### config.mk
export PLATFORM = asap7
export DESIGN_NAME = adder
export DESIGN_NICKNAME = d
export VERILOG_FILES = /design/src/rtl/adder_cla4.sv /design/src/rtl/adder.sv
export SDC_FILE = /design/constraint.sdc
export NUM_CORES = 1
export LEC_CHECK = 0
export BUFFER_PORTS_ARGS = -buffer_cell BUFx2_ASAP7_75t_R
export CORE_MARGIN = 1.5
export CORE_UTILIZATION = 55
export CORNER = TC
export CTS_CLUSTER_DIAMETER = 40
export DETAILED_ROUTE_END_ITERATION = 6
export GPL_TIMING_DRIVEN = 0
export PLACE_DENSITY = 0.83
export SYNTH_ARGS = -nofsm -noshare
export SYNTH_HDL_FRONTEND = slang
export SYNTH_SLANG_ARGS = --single-unit
### constraint.sdc
# times in ps, capacitances in fF
create_clock -name clk -period 1230 [get_ports clk]
set_input_delay 184.5 -clock clk [delete_from_list [all_inputs] [get_ports clk]]
set_output_delay 184.5 -clock clk [all_outputs]
set_load 10 [all_outputs]
### src/rtl/adder_cla4.sv
// cla4: 4-bit carry-lookahead slice.
//   a[3:0], b[3:0] : operand nibbles (b already conditioned by the caller)
//   ci             : carry into bit 0
//   s[3:0]         : nibble sum
//   co             : carry out of bit 3
//   g, p           : group generate / group propagate for the nibble
module cla4 (
  input  logic [3:0] a,
  input  logic [3:0] b,
  input  logic       ci,
  output logic [3:0] s,
  output logic       co,
  output logic       g,
  output logic       p
);

  logic [3:0] gi;
  logic [3:0] pi;
  logic [3:0] c;

  assign gi = a & b;
  assign pi = a ^ b;

  // Each carry is expanded from ci directly rather than rippled bit to bit.
  assign c[0] = ci;
  assign c[1] = gi[0] | (pi[0] & ci);
  assign c[2] = gi[1] | (pi[1] & gi[0]) | (pi[1] & pi[0] & ci);
  assign c[3] = gi[2] | (pi[2] & gi[1]) | (pi[2] & pi[1] & gi[0])
              | (pi[2] & pi[1] & pi[0] & ci);

  assign g = gi[3] | (pi[3] & gi[2]) | (pi[3] & pi[2] & gi[1])
           | (pi[3] & pi[2] & pi[1] & gi[0]);
  assign p = &pi;

  assign s  = pi ^ c;
  assign co = g | (p & ci);

endmodule

### src/rtl/adder.sv
// adder: add/subtract unit with combinational outputs and a registered copy.
//   clk, rst_n : clock and asynchronous active-low reset of the result register
//   a, b       : operands, InputSize bits
//   sub        : 0 -> a+b, 1 -> a-b (a + ~b + 1)
//   en         : capture enable for the result register
//   s, c_o     : combinational result and carry-out (c_o=1 means no borrow on sub)
//   ovf        : combinational signed overflow
//   s_q, c_o_q, ovf_q, zero_q : registered s, c_o, ovf and (s == 0)
module adder #(
  parameter int InputSize = 64
) (
  input  logic                 clk,
  input  logic                 rst_n,
  input  logic [InputSize-1:0] a,
  input  logic [InputSize-1:0] b,
  input  logic                 sub,
  input  logic                 en,
  output logic [InputSize-1:0] s,
  output logic                 c_o,
  output logic                 ovf,
  output logic [InputSize-1:0] s_q,
  output logic                 c_o_q,
  output logic                 ovf_q,
  output logic                 zero_q
);

  localparam int NumGroups = InputSize / 4;

  // Subtraction reuses the adder: invert b and feed sub in as the carry-in.
  logic [InputSize-1:0] b_x;
  logic [NumGroups:0]   c;
  logic [NumGroups-1:0] grp_g;
  logic [NumGroups-1:0] grp_p;

  assign b_x  = b ^ {InputSize{sub}};
  assign c[0] = sub;

  for (genvar i = 0; i < NumGroups; i++) begin : g_grp
    cla4 u_cla4 (
      .a  (a[4*i +: 4]),
      .b  (b_x[4*i +: 4]),
      .ci (c[i]),
      .s  (s[4*i +: 4]),
      .co (c[i+1]),
      .g  (grp_g[i]),
      .p  (grp_p[i])
    );
  end

  // Groups are chained by their own carry-out; group g/p are not needed here.
  logic unused_grp_gp;
  assign unused_grp_gp = ^{grp_g, grp_p};

  assign c_o = c[NumGroups];

  // Carry into the MSB is recovered from the MSB sum: s = a ^ b_x ^ cin.
  logic c_msb;
  assign c_msb = s[InputSize-1] ^ a[InputSize-1] ^ b_x[InputSize-1];
  assign ovf   = c_msb ^ c_o;

  logic [InputSize-1:0] s_d;
  logic                 c_o_d;
  logic                 ovf_d;
  logic                 zero_d;

  assign s_d    = s;
  assign c_o_d  = c_o;
  assign ovf_d  = ovf;
  assign zero_d = ~|s;

  always_ff @(posedge clk or negedge rst_n) begin
    if (!rst_n) begin
      s_q    <= '0;
      c_o_q  <= 1'b0;
      ovf_q  <= 1'b0;
      zero_q <= 1'b0;
    end else if (en) begin
      s_q    <= s_d;
      c_o_q  <= c_o_d;
      ovf_q  <= ovf_d;
      zero_q <= zero_d;
    end
  end

endmodule

=== After elaboration in Yosys (flattened, before gate mapping) ===
Index checks and enable logic that the tools add are counted.

* Logic and storage cells: 474
* Bits in registers: 67

* Bitwise gates (word level): 452
* Reduce and logical (&&, ||, !) cells: 18

{| class="wikitable"
|+ Operators by type and width
! kind !! number
|-
| 1-bit AND || 240
|-
| 1-bit bitwise OR || 160
|-
| 4-bit XOR || 32
|-
| 4-bit AND || 16
|-
| 4-bit AND reduction || 16
|-
| 64-bit OR reduction || 1
|-
| 64-bit XOR || 1
|-
| 1-bit XOR || 3
|-
| 1-bit zero test || 1
|}

=== Depth between registers and ports, before layout ===
Gate-level depths: netlist of run 1.

* Depth after elaboration: 41
* Depth in mapped cells: 29
* Mapped depth without buffers: 26

=== Cells and area by module ===
From an unflattened synthesis of run 1, not the netlist that was laid out.

* Cells, all modules: 712
* Area total of the unflattened synthesis: 97.817 um^2

{| class="wikitable"
|+ By module, submodules not included
! module !! area each (um^2) !! cells an instance !! sequential area each (um^2) !! instances
|-
| adder || 54.427 || 376 || 25.398 || 1
|-
| cla4 || 2.712 || 21 || 0.000 || 16
|}

=== Worst setup path after synthesis of run 1 ===
Ideal clock, no wire load.

* Kind: input to register
* From: in sub
* To: reg zero_q
* Cell stages on the path: 27
* Library setup time: 27.4 ps
* Slack: 15.1 ps
* Arrival: 1187.5 ps
* Required time: 1202.6 ps
* Cells stage by stage: BUFx6f -> XOR2x2 -> XNOR2x2 -> OR3x1 -> OR4x1 -> OA211x2 -> BUFx6f -> OA21x2 -> OA21x2 -> OA21x2 -> BUFx6f -> NOR2x1 -> AO21x1 -> AO21x1 -> INVx1 -> FAx1 -> OR5x1 -> INVx1 -> AND5x1 -> AND4x1 -> AND5x1 -> AND5x1 -> INVx1 -> OR5x1 -> OR5x1 -> OR4x1 -> OAI22x1

* Elaborated cells on any way between the ends: 456
* Those cells by class: bitwise: 439; reduce/logical: 17

{| class="wikitable"
|+ RTL lines
! item !! line !! RTL
|-
| from (decl) || adder.sv:16 || <nowiki>input logic sub,</nowiki>
|-
| 64-bit XOR || adder.sv:35 || <nowiki>assign b_x = b ^ {InputSize{sub}};</nowiki>
|-
| 4-bit XOR or 4-bit AND (tied branches) || adder_cla4.sv:22, adder_cla4.sv:21 ||
|-
| 1-bit AND (on tied branches) || adder_cla4.sv:31, adder_cla4.sv:32 ||
|-
| 1-bit bitwise OR (tied with other cells) || adder_cla4.sv:31 || <nowiki>assign g = gi[3] | (pi[3] & gi[2]) | (pi[3] & pi[2] & gi[1])</nowiki>
|-
| 1-bit bitwise OR or 1-bit AND (tied branches) || adder_cla4.sv:31, adder_cla4.sv:32 ||
|-
| 1-bit bitwise OR || adder_cla4.sv:32 || <nowiki>| (pi[3] & pi[2] & pi[1] & gi[0]);</nowiki>
|-
| 1-bit bitwise OR || adder_cla4.sv:36 || <nowiki>assign co = g | (p & ci);</nowiki>
|-
| 1-bit AND || adder_cla4.sv:36 ||
|-
| [... 15 more ...] || -- ||
|-
| 1-bit AND || adder_cla4.sv:36 ||
|-
| 1-bit bitwise OR || adder_cla4.sv:36 ||
|-
| 1-bit AND || adder_cla4.sv:36 ||
|-
| 1-bit bitwise OR || adder_cla4.sv:36 ||
|-
| 4-bit XOR (*) || adder_cla4.sv:35 || <nowiki>assign s = pi ^ c;</nowiki>
|-
| named net s[44] || adder.sv:18 || <nowiki>output logic [InputSize-1:0] s,</nowiki>
|-
| 64-bit OR reduction (*) || adder.sv:69 || <nowiki>assign zero_d = ~|s;</nowiki>
|-
| 1-bit zero test (*) || adder.sv:69 ||
|-
| to (signal assigned) || adder.sv:81 || <nowiki>zero_q <= zero_d;</nowiki>
|-
| to (decl) || adder.sv:24 || <nowiki>output logic zero_q</nowiki>
|}

The timed path passes the listed nets; every way through them passes the cells marked *.
A chain may end at the register's enable or synchronous reset.

=== Worst setup path in the final report of run 1 ===
* From: in sub
* To: reg zero_q

* Longest elaborated chain between the ends: 40
* Elaborated cells on any way between the ends: 456
* Those cells by class: bitwise: 439; reduce/logical: 17

{| class="wikitable"
|+ Ends and longest elaborated chain
! item !! line
|-
| 64-bit XOR || adder.sv:35
|-
| 4-bit XOR or 4-bit AND (tied branches) || adder_cla4.sv:22, adder_cla4.sv:21
|-
| 1-bit AND (on tied branches) || adder_cla4.sv:31, adder_cla4.sv:32
|-
| 1-bit bitwise OR (tied with other cells) || adder_cla4.sv:31
|-
| 1-bit bitwise OR or 1-bit AND (tied branches) || adder_cla4.sv:31, adder_cla4.sv:32
|-
| 1-bit bitwise OR || adder_cla4.sv:32
|-
| 1-bit bitwise OR || adder_cla4.sv:36
|-
| 1-bit AND || adder_cla4.sv:36
|-
| [... 24 more ...] || --
|-
| 1-bit bitwise OR || adder_cla4.sv:36
|-
| 1-bit AND || adder_cla4.sv:36
|-
| 1-bit bitwise OR || adder_cla4.sv:36
|-
| 1-bit AND (on tied branches) || adder_cla4.sv:26, adder_cla4.sv:27, adder_cla4.sv:29
|-
| 1-bit bitwise OR (on tied branches) || adder_cla4.sv:26, adder_cla4.sv:27, adder_cla4.sv:29
|-
| 4-bit XOR || adder_cla4.sv:35
|-
| 64-bit OR reduction (*) || adder.sv:69
|-
| 1-bit zero test (*) || adder.sv:69
|}

Mark *: on every way between the ends. The rest lies on a longest branch, timed or not.

==> run summary, run 1 <==
* result of the run: complete, no violations
* Worst Setup End Kind: register
* flip-flop cell with the highest count after synthesis: DFFASRHQNx1
* critical path's top delay family: buffers and inverters
* Pins Over Slew Limit: 0
* worst-path maximum fanout: 10
* horizontal extent of the die: 18.6 um
* overall routing resource usage: 0.126
* core outline area: 239 um^2
* number of max-cap violations: 0
* synthesis-to-finish area growth: 20.5%
* combined area of all synthesized cells: 133 um^2
* distinct cell type count of the synthesized netlist: 40
* CTS Buf Count: 9
* cell count of the worst hold path: 1
* CP Class: in2reg
* Initial Utilization: 0.557
* post-CTS sizing: 0
* worst path buffer plus inverter count: 12
* share of layout cells above drive strength 1: 0.488
* number of hold buffers added after CTS: 0
* sequential fraction of the synthesis area: 0.191
* most frequent cells in the layout: 291 x BUFx2, 206 x INVx1, 130 x XNOR2x2
* worst hold slack across all endpoints: 58.4 ps
* tightest slew margin relative to the limit: 0.501
* async set-or-reset flop fraction in the synthesized netlist: 1.00
* M4 WL: 580 um
* Post-Place Cells: 1566
* Final Hold Fails: 0
* total length of routed M3 wires: 1650 um
* last weighted congestion value of the routability-driven placer: 0.597
* final core occ: 0.671
* clock transition at the registers of the reported paths: 25 ps
* dpl cell area: 158 um^2
* die extent in y: 18.6 um
* cell type with the highest occurrence count on the critical path: BUFx2
* clock period minus worst slack: 1143 ps
* number of sinks on the clock net: 67
* H-tree Lvls: 3
* Rows: 57
* critical path required time: 1274 ps
* Avg Inst Size Synth: 0.118 um^2
* dpl hpwl: 3170 um
* wire length the detailed router placed on M2: 1250 um
* count of pins on the block boundary: 265
* final setup violation count: 0
* DRC errors left: 0
* clock tree from TritonCTS: done
* total number of yosys warnings: 1
* GRT overflow: 0
* Max stage delay on crit path: 56 ps
* synthesized instance count: 1132
* post-layout instance count excluding filler cells: 1584
* residual antenna-violating net count after detailed routing: 0
* setup_tns: 0 ps
* cell area after layout: 161 um^2
* post-route clock period utilization: 0.929
* post-synthesis register bit count: 67
* transition time at the pin with the least slew margin: 160 ps
* unrepaired setup endpoints after global routing: no
* via count of the first global-routing pass: 10287
* DIE AREA: 345 um^2
* cell at the root of the clock tree: BUFx4
* antenna cells: 0
* layout net count: 1615
* Pre-antenna DRT Iters: 5
* length in cells of the worst reg-to-reg path: 2
* most common cell after layout, fill and taps aside: BUFx2
* number of vias after detailed routing: 11553
* power per cell area: 3140 nW/um^2
* highest clock rate: 875 MHz
* Worst path slowest cell: BUFx2
* maximum clock path buffer count: 2
* total leakage power: 113 nW
* Filler Cells Inserted: 1337
* number of DRC markers in iteration 0: 337
* worst hold-check path type: reg2reg
* Total Routed Length: 3730 um
* Port-buffer cells: 254
* Worst Clk Skew: 0 ps
* average wire per standard cell: 2.36 um
* first-pass GRT wire length: 5530 um
* number of setup buffers added after CTS: 0
* critical path depth: 26
* Worst Setup Start Kind: input port
* clock network latency to the later pin of the worst-skew pair: 64 ps
* worst path arrival time: 1186 ps
* via/cell ratio: 7.29
* maximum number of pins on one net before global-route repair: 68
* maximum vdd drop: 2.40 mV
-- flip-flops by register name, summed over array words and instances, names as in the netlist --
| name | cells |
|---|---|
| c_o_q | 1 |
| ovf_q | 1 |
| s_q | 64 |
| zero_q | 1 |
-- cell families (layout without fill, tap and decap cells) --
| family | after synthesis | in the layout | share of synthesized area |
|---|---|---|---|
| compound gates | 318 | 318 | 0.256 |
| simple gates | 262 | 262 | 0.179 |
| buf+inv | 258 | 530 | 0.102 |
| xor+xnor | 184 | 184 | 0.222 |
| flops | 67 | 67 | 0.191 |
| fa+ha+maj | 42 | 42 | 0.0512 |
| other cells | 1 | 67 | 0.000328 |
-- final cells by class --
class	instances	area [um^2]	share of cell area
multi-input combinational	806	94.3	0.587
sequential	67	25.4	0.158
timing repair buffer	256	19.2	0.119
inverter	207	9.07	0.0565
buffer	51	4.51	0.0281
tap	114	3.32	0.0207
tie	67	2.93	0.0183
clock buffer	10	1.12	0.00699
clock inverter	6	0.773	0.00481
-- Yosys cell counts (6+ instances only) --
library cell,instances,area [um^2]
AND2x2,44,3.85
AND3x1,22,1.92
AND4x1,9,0.919
AND5x1,6,0.700
AO21x1,128,11.2
AO221x1,19,2.77
AO22x1,11,1.44
AOI21x1,15,1.75
BUFx2,37,2.70
BUFx6f,9,1.31
DFFASRHQNx1,67,25.4
FAx1,18,3.67
INVx1,206,9.01
MAJx2,24,3.15
NAND2x1,62,5.42
NOR2x1,52,4.55
OA211x2,41,4.78
OA21x2,68,6.94
OAI21x1,11,1.28
OR2x2,24,2.10
OR3x1,25,2.19
OR4x1,8,0.816
XNOR2x2,130,20.8
XOR2x2,53,8.50
-- final timing paths --
check                                        start                   to  slack (ps)
worst max-delay path                           sub   zero_q$_DFFE_PN0P_          87
worst min-delay path            zero_q$_DFFE_PN0P_   zero_q$_DFFE_PN0P_          58
worst max register to register   c_o_q$_DFFE_PN0P_    c_o_q$_DFFE_PN0P_        1106
worst min register to register  zero_q$_DFFE_PN0P_   zero_q$_DFFE_PN0P_          58
max in group asynchronous                    rst_n   s_q[3]$_DFFE_PN0P_        1019
min in group asynchronous                    rst_n  s_q[19]$_DFFE_PN0P_         113
-- stage by stage --
stage | setup slack (ps) | power (mW)
after floorplan | 15.1 | 0.378
after global placement | 25.9 | 0.457
after detailed placement | 25.9 | 0.459
after CTS | 97.3 | 0.504
after global routing | 68.2 | 0.518
final | 87.3 | 0.504
-- power by group --
group	total, mW	internal (mW)	switching [mW]	leakage, nW
clock network	0.0455	0.0193	0.0262	2.06
registers	0.0862	0.0788	0.00738	12.0
logic	0.373	0.128	0.245	99.1
total	0.504	0.226	0.279	113
-- per-layer routing --
layer,GRT usage,up-vias,part of all wire
M1,-,4286,-
M2,0.287,6149,0.33
M3,0.237,943,0.44
M4,0.0436,173,0.16
M5,0.0521,2,0.068
M6,0,0,0
M7,0,-,0
Power figures use the tool's default switching activity.
==> inputs of run 2 (changes only) <==
==> constraint.sdc (replaced) <==
# times in ps, capacitances in fF
create_clock -name clk -period 1230 [get_ports clk]
set_input_delay 307.5 -clock clk [delete_from_list [all_inputs] [get_ports clk]]
set_output_delay 307.5 -clock clk [all_outputs]
set_load 10 [all_outputs]
==> run 2 against run 1 <==
Utilization increased by 0.42 points. First-iteration DRC count decreased by 30%. Total power increased by 0.89%. Sequential share of layout area decreased by 0.099 points. Clock skew unchanged. Largest power group unchanged. Combinational power increased by 1%. Via count decreased by 0.30%. Fmax decreased by 6.3%. Die area unchanged. Design area increased by 0.63%. Cell count increased by 0.57%. Routed wire length increased by 0.24%.
==> run summary, run 2 (synthesis results as in run 1) <==
* tightest slew margin relative to the limit: 0.543, +0.0419
* critical path required time: 923 ps, -351 ps
* endpoint of the worst hold path: zero_q$_DFFE_PN0P_
* H-tree Lvls: 3, unchanged
* via/cell ratio: 7.23, -0.87%
* sequential cell area: 25.4 um^2, unchanged
* transition time at the pin with the least slew margin: 146 ps, -13.4 ps
* Final Hold Fails: 0, unchanged
* via count of the first global-routing pass: 10293, +0.058%
* share of layout cells above drive strength 1: 0.492, +0.00379
* worst path arrival time: 912 ps, -274 ps
* largest register by flop count: s_q
* clock network latency to the later pin of the worst-skew pair: 63 ps, about the same
* Filler Cells Inserted: 1333, -0.30%
* Total Routed Length: 3740 um, +0.24%
* layout net count: 1624, +0.56%
* count of pins on the block boundary: 265, unchanged
* final setup violation count: 0, unchanged
* CTS Buf Count: 9, unchanged
* number of sinks on the clock net: 67, unchanged
* Crit. Startpoint: sub
* most common cell after layout, fill and taps aside: BUFx2
* core outline area: 239 um^2, unchanged
* final core occ: 0.675, +0.00420
* dpl hpwl: 3150 um, -0.59%
* horizontal extent of the die: 18.6 um, unchanged
* clock tree from TritonCTS: done
* FF-to-FF End: s_q[42]$_DFFE_PN0P_
* M4 WL: 584 um, +0.69%
* post-route clock period utilization: 0.992, +0.0625
* worst hold-check path type: reg2reg
* multi-input logic area: 94.3 um^2, about the same
* GRT overflow: 0, unchanged
* overall routing resource usage: 0.126, -0.000172
* result of the run: complete, no violations
* worst-path maximum fanout: 10, unchanged
* Pins Over Slew Limit: 0, unchanged
* last weighted congestion value of the routability-driven placer: 0.598, about the same
* number of max-cap violations: 0, unchanged
* max reg flops: 64, unchanged
* Worst Setup Start Kind: input port
* Post-Place Cells: 1566, unchanged
* CP Class: in2out
* Pre-antenna DRT Iters: 4, -1
* DRC errors left: 0, unchanged
* power per cell area: 3150 nW/um^2, +0.26%
* synthesis-to-finish area growth: 21.2%
* total length of routed M3 wires: 1640 um, -0.43%
* number of hold buffers added after CTS: 0, unchanged
* Worst Setup End Kind: primary output
* post-layout instance count excluding filler cells: 1593, +0.57%
* total leakage power: 115 nW, +1.6%
* most frequent cells in the layout: 284 x BUFx2, 206 x INVx1, 130 x XNOR2x2
* die extent in y: 18.6 um, unchanged
* number of DRC markers in iteration 0: 237, -30%
* start point of the worst hold path: zero_q$_DFFE_PN0P_
* maximum number of pins on one net before global-route repair: 68, unchanged
* cell count of the worst hold path: 1, unchanged
* antenna cells: 0, unchanged
* Crit Reg-Reg Startpoint: s_q[42]$_DFFE_PN0P_
* first-pass GRT wire length: 5490 um, -0.62%
* number of vias after detailed routing: 11518, -0.30%
* highest metal layer with signal wires: M6
* clock period minus worst slack: 1220 ps, +76.9 ps
* wire length the detailed router placed on M2: 1250 um, about the same
* cell at the root of the clock tree: BUFx4
* highest clock rate: 820 MHz, -6.3%
* unrepaired setup endpoints after global routing: no
* maximum clock path buffer count: 2, unchanged
* length in cells of the worst reg-to-reg path: 2, unchanged
* Initial Utilization: 0.557, unchanged
* average wire per standard cell: 2.35 um, -0.33%
* maximum vdd drop: 2.15 mV, -10%
* residual antenna-violating net count after detailed routing: 0, unchanged
* Rows: 57, unchanged
* Worst Clk Skew: 0 ps, unchanged
* setup_tns: 0 ps, unchanged
* r2r setup slk: 1108 ps, +2 ps
* DIE AREA: 345 um^2, unchanged
* Port-buffer cells: 254, unchanged
* clock transition at the registers of the reported paths: 22 ps, -3 ps
run 2: changes by cell type in the layout (fill, tap and decap cells not counted), sizes merged:
| cell | change |
|---|---|
| CKINVDC | -1 |
| BUF | +12 |
| INV | -2 |
run 2: worst max path at each step:
stage,endpoint,slack [ps],cells after the start
3_3_place_gp,zero_q$_DFFE_PN0P_,-67,26
3_5_place_dp,zero_q$_DFFE_PN0P_,-66,26
4_1_cts,s[55],1,23
2_1_floorplan,zero_q$_DFFE_PN0P_,-66,27
6_report,s[56],10,18
5_1_grt,s[55],0.2,22
run 2: what timing repair did:
item,in CTS,in global routing
pin swaps,5,6
setup buffers,6,4
setup endpoints to repair,14,4
gates resized for setup,9,3
hold endpoints to repair,0,0
run 2: area by class of cell:
type                            count  area share
Buffer                             50      0.0291
Multi-Input combinational cell    806       0.584
Clock buffer                       13     0.00893
Clock inverter                      3     0.00153
Tap cell                          114      0.0206
Sequential cell                    67       0.157
Timing Repair Buffer              266       0.125
Tie cell                           67      0.0181
Inverter                          207      0.0561
run 2: routing by layer:
metal / track usage / vias to the layer above
M6: 0 / 0
M5: 0.0516 / 3
M4: 0.0454 / 191
M7: 0 / -
M3: 0.234 / 963
M2: 0.287 / 6057
M1: - / 4304
run 2: per-stage QoR:
step | instance area (um^2) | setup WS, ps | power (mW) | hold WS (ps)
finish | 162 | 10.4 | 0.509 | 58.6
global route | 162 | 0.237 | 0.522 | 60.9
CTS | 161 | 1.18 | 0.507 | 58.5
detailed placement | 158 | -66.3 | 0.460 | 59.1
global placement | 158 | -66.8 | 0.457 | 57.6
floorplan | 136 | -66.1 | 0.379 | 55.1
run 2: power breakdown:
group | internal (mW) | leakage [nW] | switching (mW)
combinational | 0.131 | 101 | 0.246
clock | 0.0219 | 2.04 | 0.0237
sequential | 0.0788 | 12.0 | 0.00728
total | 0.232 | 115 | 0.277
run 2: worst max-delay path, stage by stage:
cell and delay (ps):
BUFx2 21, BUFx12f 21, XOR2x2 41, XNOR2x2 38, OR3x1 33, OR4x1 37
OA211x2 35, BUFx6f 21, OA21x2 29, OA21x2 27, OA21x2 25, BUFx6f 20
OAI21x1 16, AO21x1 27, AO21x1 28, FAx1 112, INVx1 24, BUFx2 42
==> inputs of run 3 (changes only) <==
--- a/config.mk
+++ b/config.mk
@@ -7,12 +7,13 @@
 export LEC_CHECK = 0
 export BUFFER_PORTS_ARGS = -buffer_cell BUFx2_ASAP7_75t_R
 export CORE_MARGIN = 1.5
-export CORE_UTILIZATION = 55
+export CORE_UTILIZATION = 52
 export CORNER = TC
 export CTS_CLUSTER_DIAMETER = 40
+export CTS_CLUSTER_SIZE = 12
 export DETAILED_ROUTE_END_ITERATION = 6
 export GPL_TIMING_DRIVEN = 0
-export PLACE_DENSITY = 0.83
+export PLACE_DENSITY = 0.79
 export SYNTH_ARGS = -nofsm -noshare
 export SYNTH_HDL_FRONTEND = slang
 export SYNTH_SLANG_ARGS = --single-unit
==> constraint.sdc (replaced) <==
# times in ps, capacitances in fF
create_clock -name clk -period 1230 [get_ports clk]
set_input_delay 61.5 -clock clk [delete_from_list [all_inputs] [get_ports clk]]
set_output_delay 61.5 -clock clk [all_outputs]
set_load 10 [all_outputs]
==> run 3 against run 2 <==
Cell count shrank 0.44%. Register-to-register slack lost 2 ps. Flip-flop and latch count is the same. Combinational power is essentially flat. Worst setup slack gained 190 ps. Critical path depth grew 8. Clock power grew 11%. Total power grew 0.24%. Fmax grew 19%. Clock-buffer cell count grew 1. Utilization shrank 3.4 points.
==> run summary, run 3 (synthesis results as in run 1) <==
* result of the run: complete, no violations
* unrepaired setup endpoints after global routing: no
* dpl hpwl: 3200 um, +1.5%
* die extent in y: 19.0 um, +2.4%
* Max stage delay on crit path: 56 ps, -56 ps
* clock period minus worst slack: 1027 ps, -192 ps
* post-CTS sizing: 0, -9
* Worst Setup End Kind: register
* tightest slew margin relative to the limit: 0.412, -0.131
* number of hold buffers added after CTS: 0, unchanged
* sequential cell area: 25.4 um^2, unchanged
* final setup violation count: 0, unchanged
* clock network latency to the later pin of the worst-skew pair: 63 ps, about the same
* cell type with the highest occurrence count on the critical path: BUFx2
* number of setup buffers added after CTS: 0, -6
* dpl cell area: 158 um^2, about the same
* count of pins on the block boundary: 265, unchanged
* overall routing resource usage: 0.121, -0.00504
* last weighted congestion value of the routability-driven placer: 0.600, +0.37%
* Total Routed Length: 3780 um, +1.1%
* critical path required time: 1273 ps, +350 ps
* Worst Setup Start Kind: input port
* Worst Clk Skew: 0 ps, unchanged
* Port-buffer cells: 254, unchanged
* most frequent cells in the layout: 292 x BUFx2, 206 x INVx1, 130 x XNOR2x2
* synthesis-to-finish area growth: 20.4%
* final core occ: 0.641, -0.0336
* cell area after layout: 161 um^2, -0.63%
* share of layout cells above drive strength 1: 0.488, -0.00379
* CP Class: in2reg
* number of vias after detailed routing: 11477, -0.36%
* Pins Over Slew Limit: 0, unchanged
* critical path's top delay family: buffers and inverters
* number of max-cap violations: 0, unchanged
* clock transition at the registers of the reported paths: 21 ps, about the same
* via count of the first global-routing pass: 10100, -1.9%
* Initial Utilization: 0.533, -0.0244
* wire length the detailed router placed on M2: 1330 um, +6.6%
* number of DRC markers in iteration 0: 261, +10%
* core outline area: 250 um^2, +4.6%
* CTS Buf Count: 9, unchanged
* maximum clock path buffer count: 2, unchanged
* Worst path slowest cell: BUFx2
* first-pass GRT wire length: 5540 um, +0.97%
* number of sinks on the clock net: 67, unchanged
* M4 WL: 557 um, -4.6%
* maximum vdd drop: 2.41 mV, +12%
* worst path buffer plus inverter count: 12, +6
* average wire per standard cell: 2.38 um, +1.5%
* clock tree from TritonCTS: done
* maximum number of pins on one net before global-route repair: 68, unchanged
* antenna cells: 0, unchanged
* Filler Cells Inserted: 1424, +6.8%
* worst hold slack across all endpoints: 11.3 ps, -47.3 ps
* worst path arrival time: 1070 ps, +158 ps
* post-route clock period utilization: 0.835, -0.156
* cell at the root of the clock tree: BUFx4
* largest register by flop count: s_q
* transition time at the pin with the least slew margin: 188 ps, +42.0 ps
* layout net count: 1615, -0.55%
* worst-path maximum fanout: 10, unchanged
* highest clock rate: 974 MHz, +19%
* horizontal extent of the die: 19.0 um, +2.4%
* power per cell area: 3180 nW/um^2, +0.88%
* Final Hold Fails: 0, unchanged
* residual antenna-violating net count after detailed routing: 0, unchanged
* setup_tns: 0 ps, unchanged
* Pre-antenna DRT Iters: 4, unchanged
* via/cell ratio: 7.24, about the same
* Rows: 58, +1.8%
* multi-input logic area: 94.3 um^2, about the same
* DIE AREA: 361 um^2, +4.8%
* max reg flops: 64, unchanged
* total length of routed M3 wires: 1650 um, +0.85%
* most common cell after layout, fill and taps aside: BUFx2
* DRC errors left: 0, unchanged
* total leakage power: 113 nW, -1.3%
* overall power after layout: 510 uW, +0.24%
* worst hold-check path type: in2async
* H-tree Lvls: 3, unchanged
* GRT overflow: 0, unchanged
run 3: report_power, final:
| part | switching [mW] | leakage (nW) | total, mW | internal [mW] |
|---|---|---|---|---|
| clock network | 0.0230 | 2.48 | 0.0505 | 0.0274 |
| registers | 0.00729 | 12.0 | 0.0862 | 0.0789 |
| logic | 0.246 | 98.9 | 0.374 | 0.128 |
run 3: routing by layer:
layer	vias to the layer above	track usage	share of wire
M6	0	0	0
M2	6091	0.284	0.35
M4	172	0.0402	0.15
M1	4285	-	-
M5	0	0.0478	0.063
M3	929	0.222	0.44
M7	-	0	0
run 3: worst paths after layout:
path	startpoint	endpoint	slack [ps]	cells past startpoint
hold reg to reg	zero_q$_DFFE_PN0P_	zero_q$_DFFE_PN0P_	58	1
max in group asynchronous	rst_n	s_q[46]$_DFFE_PN0P_	1101	3
hold / removal	rst_n	s_q[21]$_DFFE_PN0P_	11	1
setup / recovery	sub	zero_q$_DFFE_PN0P_	203	26
setup reg to reg	s_q[63]$_DFFE_PN0P_	s_q[63]$_DFFE_PN0P_	1106	2
min in group clk	a[63]	ovf_q$_DFFE_PN0P_	49	4
run 3: layout make-up:
cell class	count	share of cell area
Multi-Input combinational cell	806	0.587
Sequential cell	67	0.158
Timing Repair Buffer	256	0.119
Inverter	207	0.0565
Buffer	51	0.0281
Tap cell	116	0.0211
Tie cell	67	0.0183
Clock buffer	14	0.0111
Clock inverter	2	0.000999
run 3: stage by stage:
stage,instances,setup WS (ps)
final,1586,203
after global routing,1586,190
after CTS,1584,216
after detailed placement,1568,143
after global placement,1568,149
after floorplan,1198,138
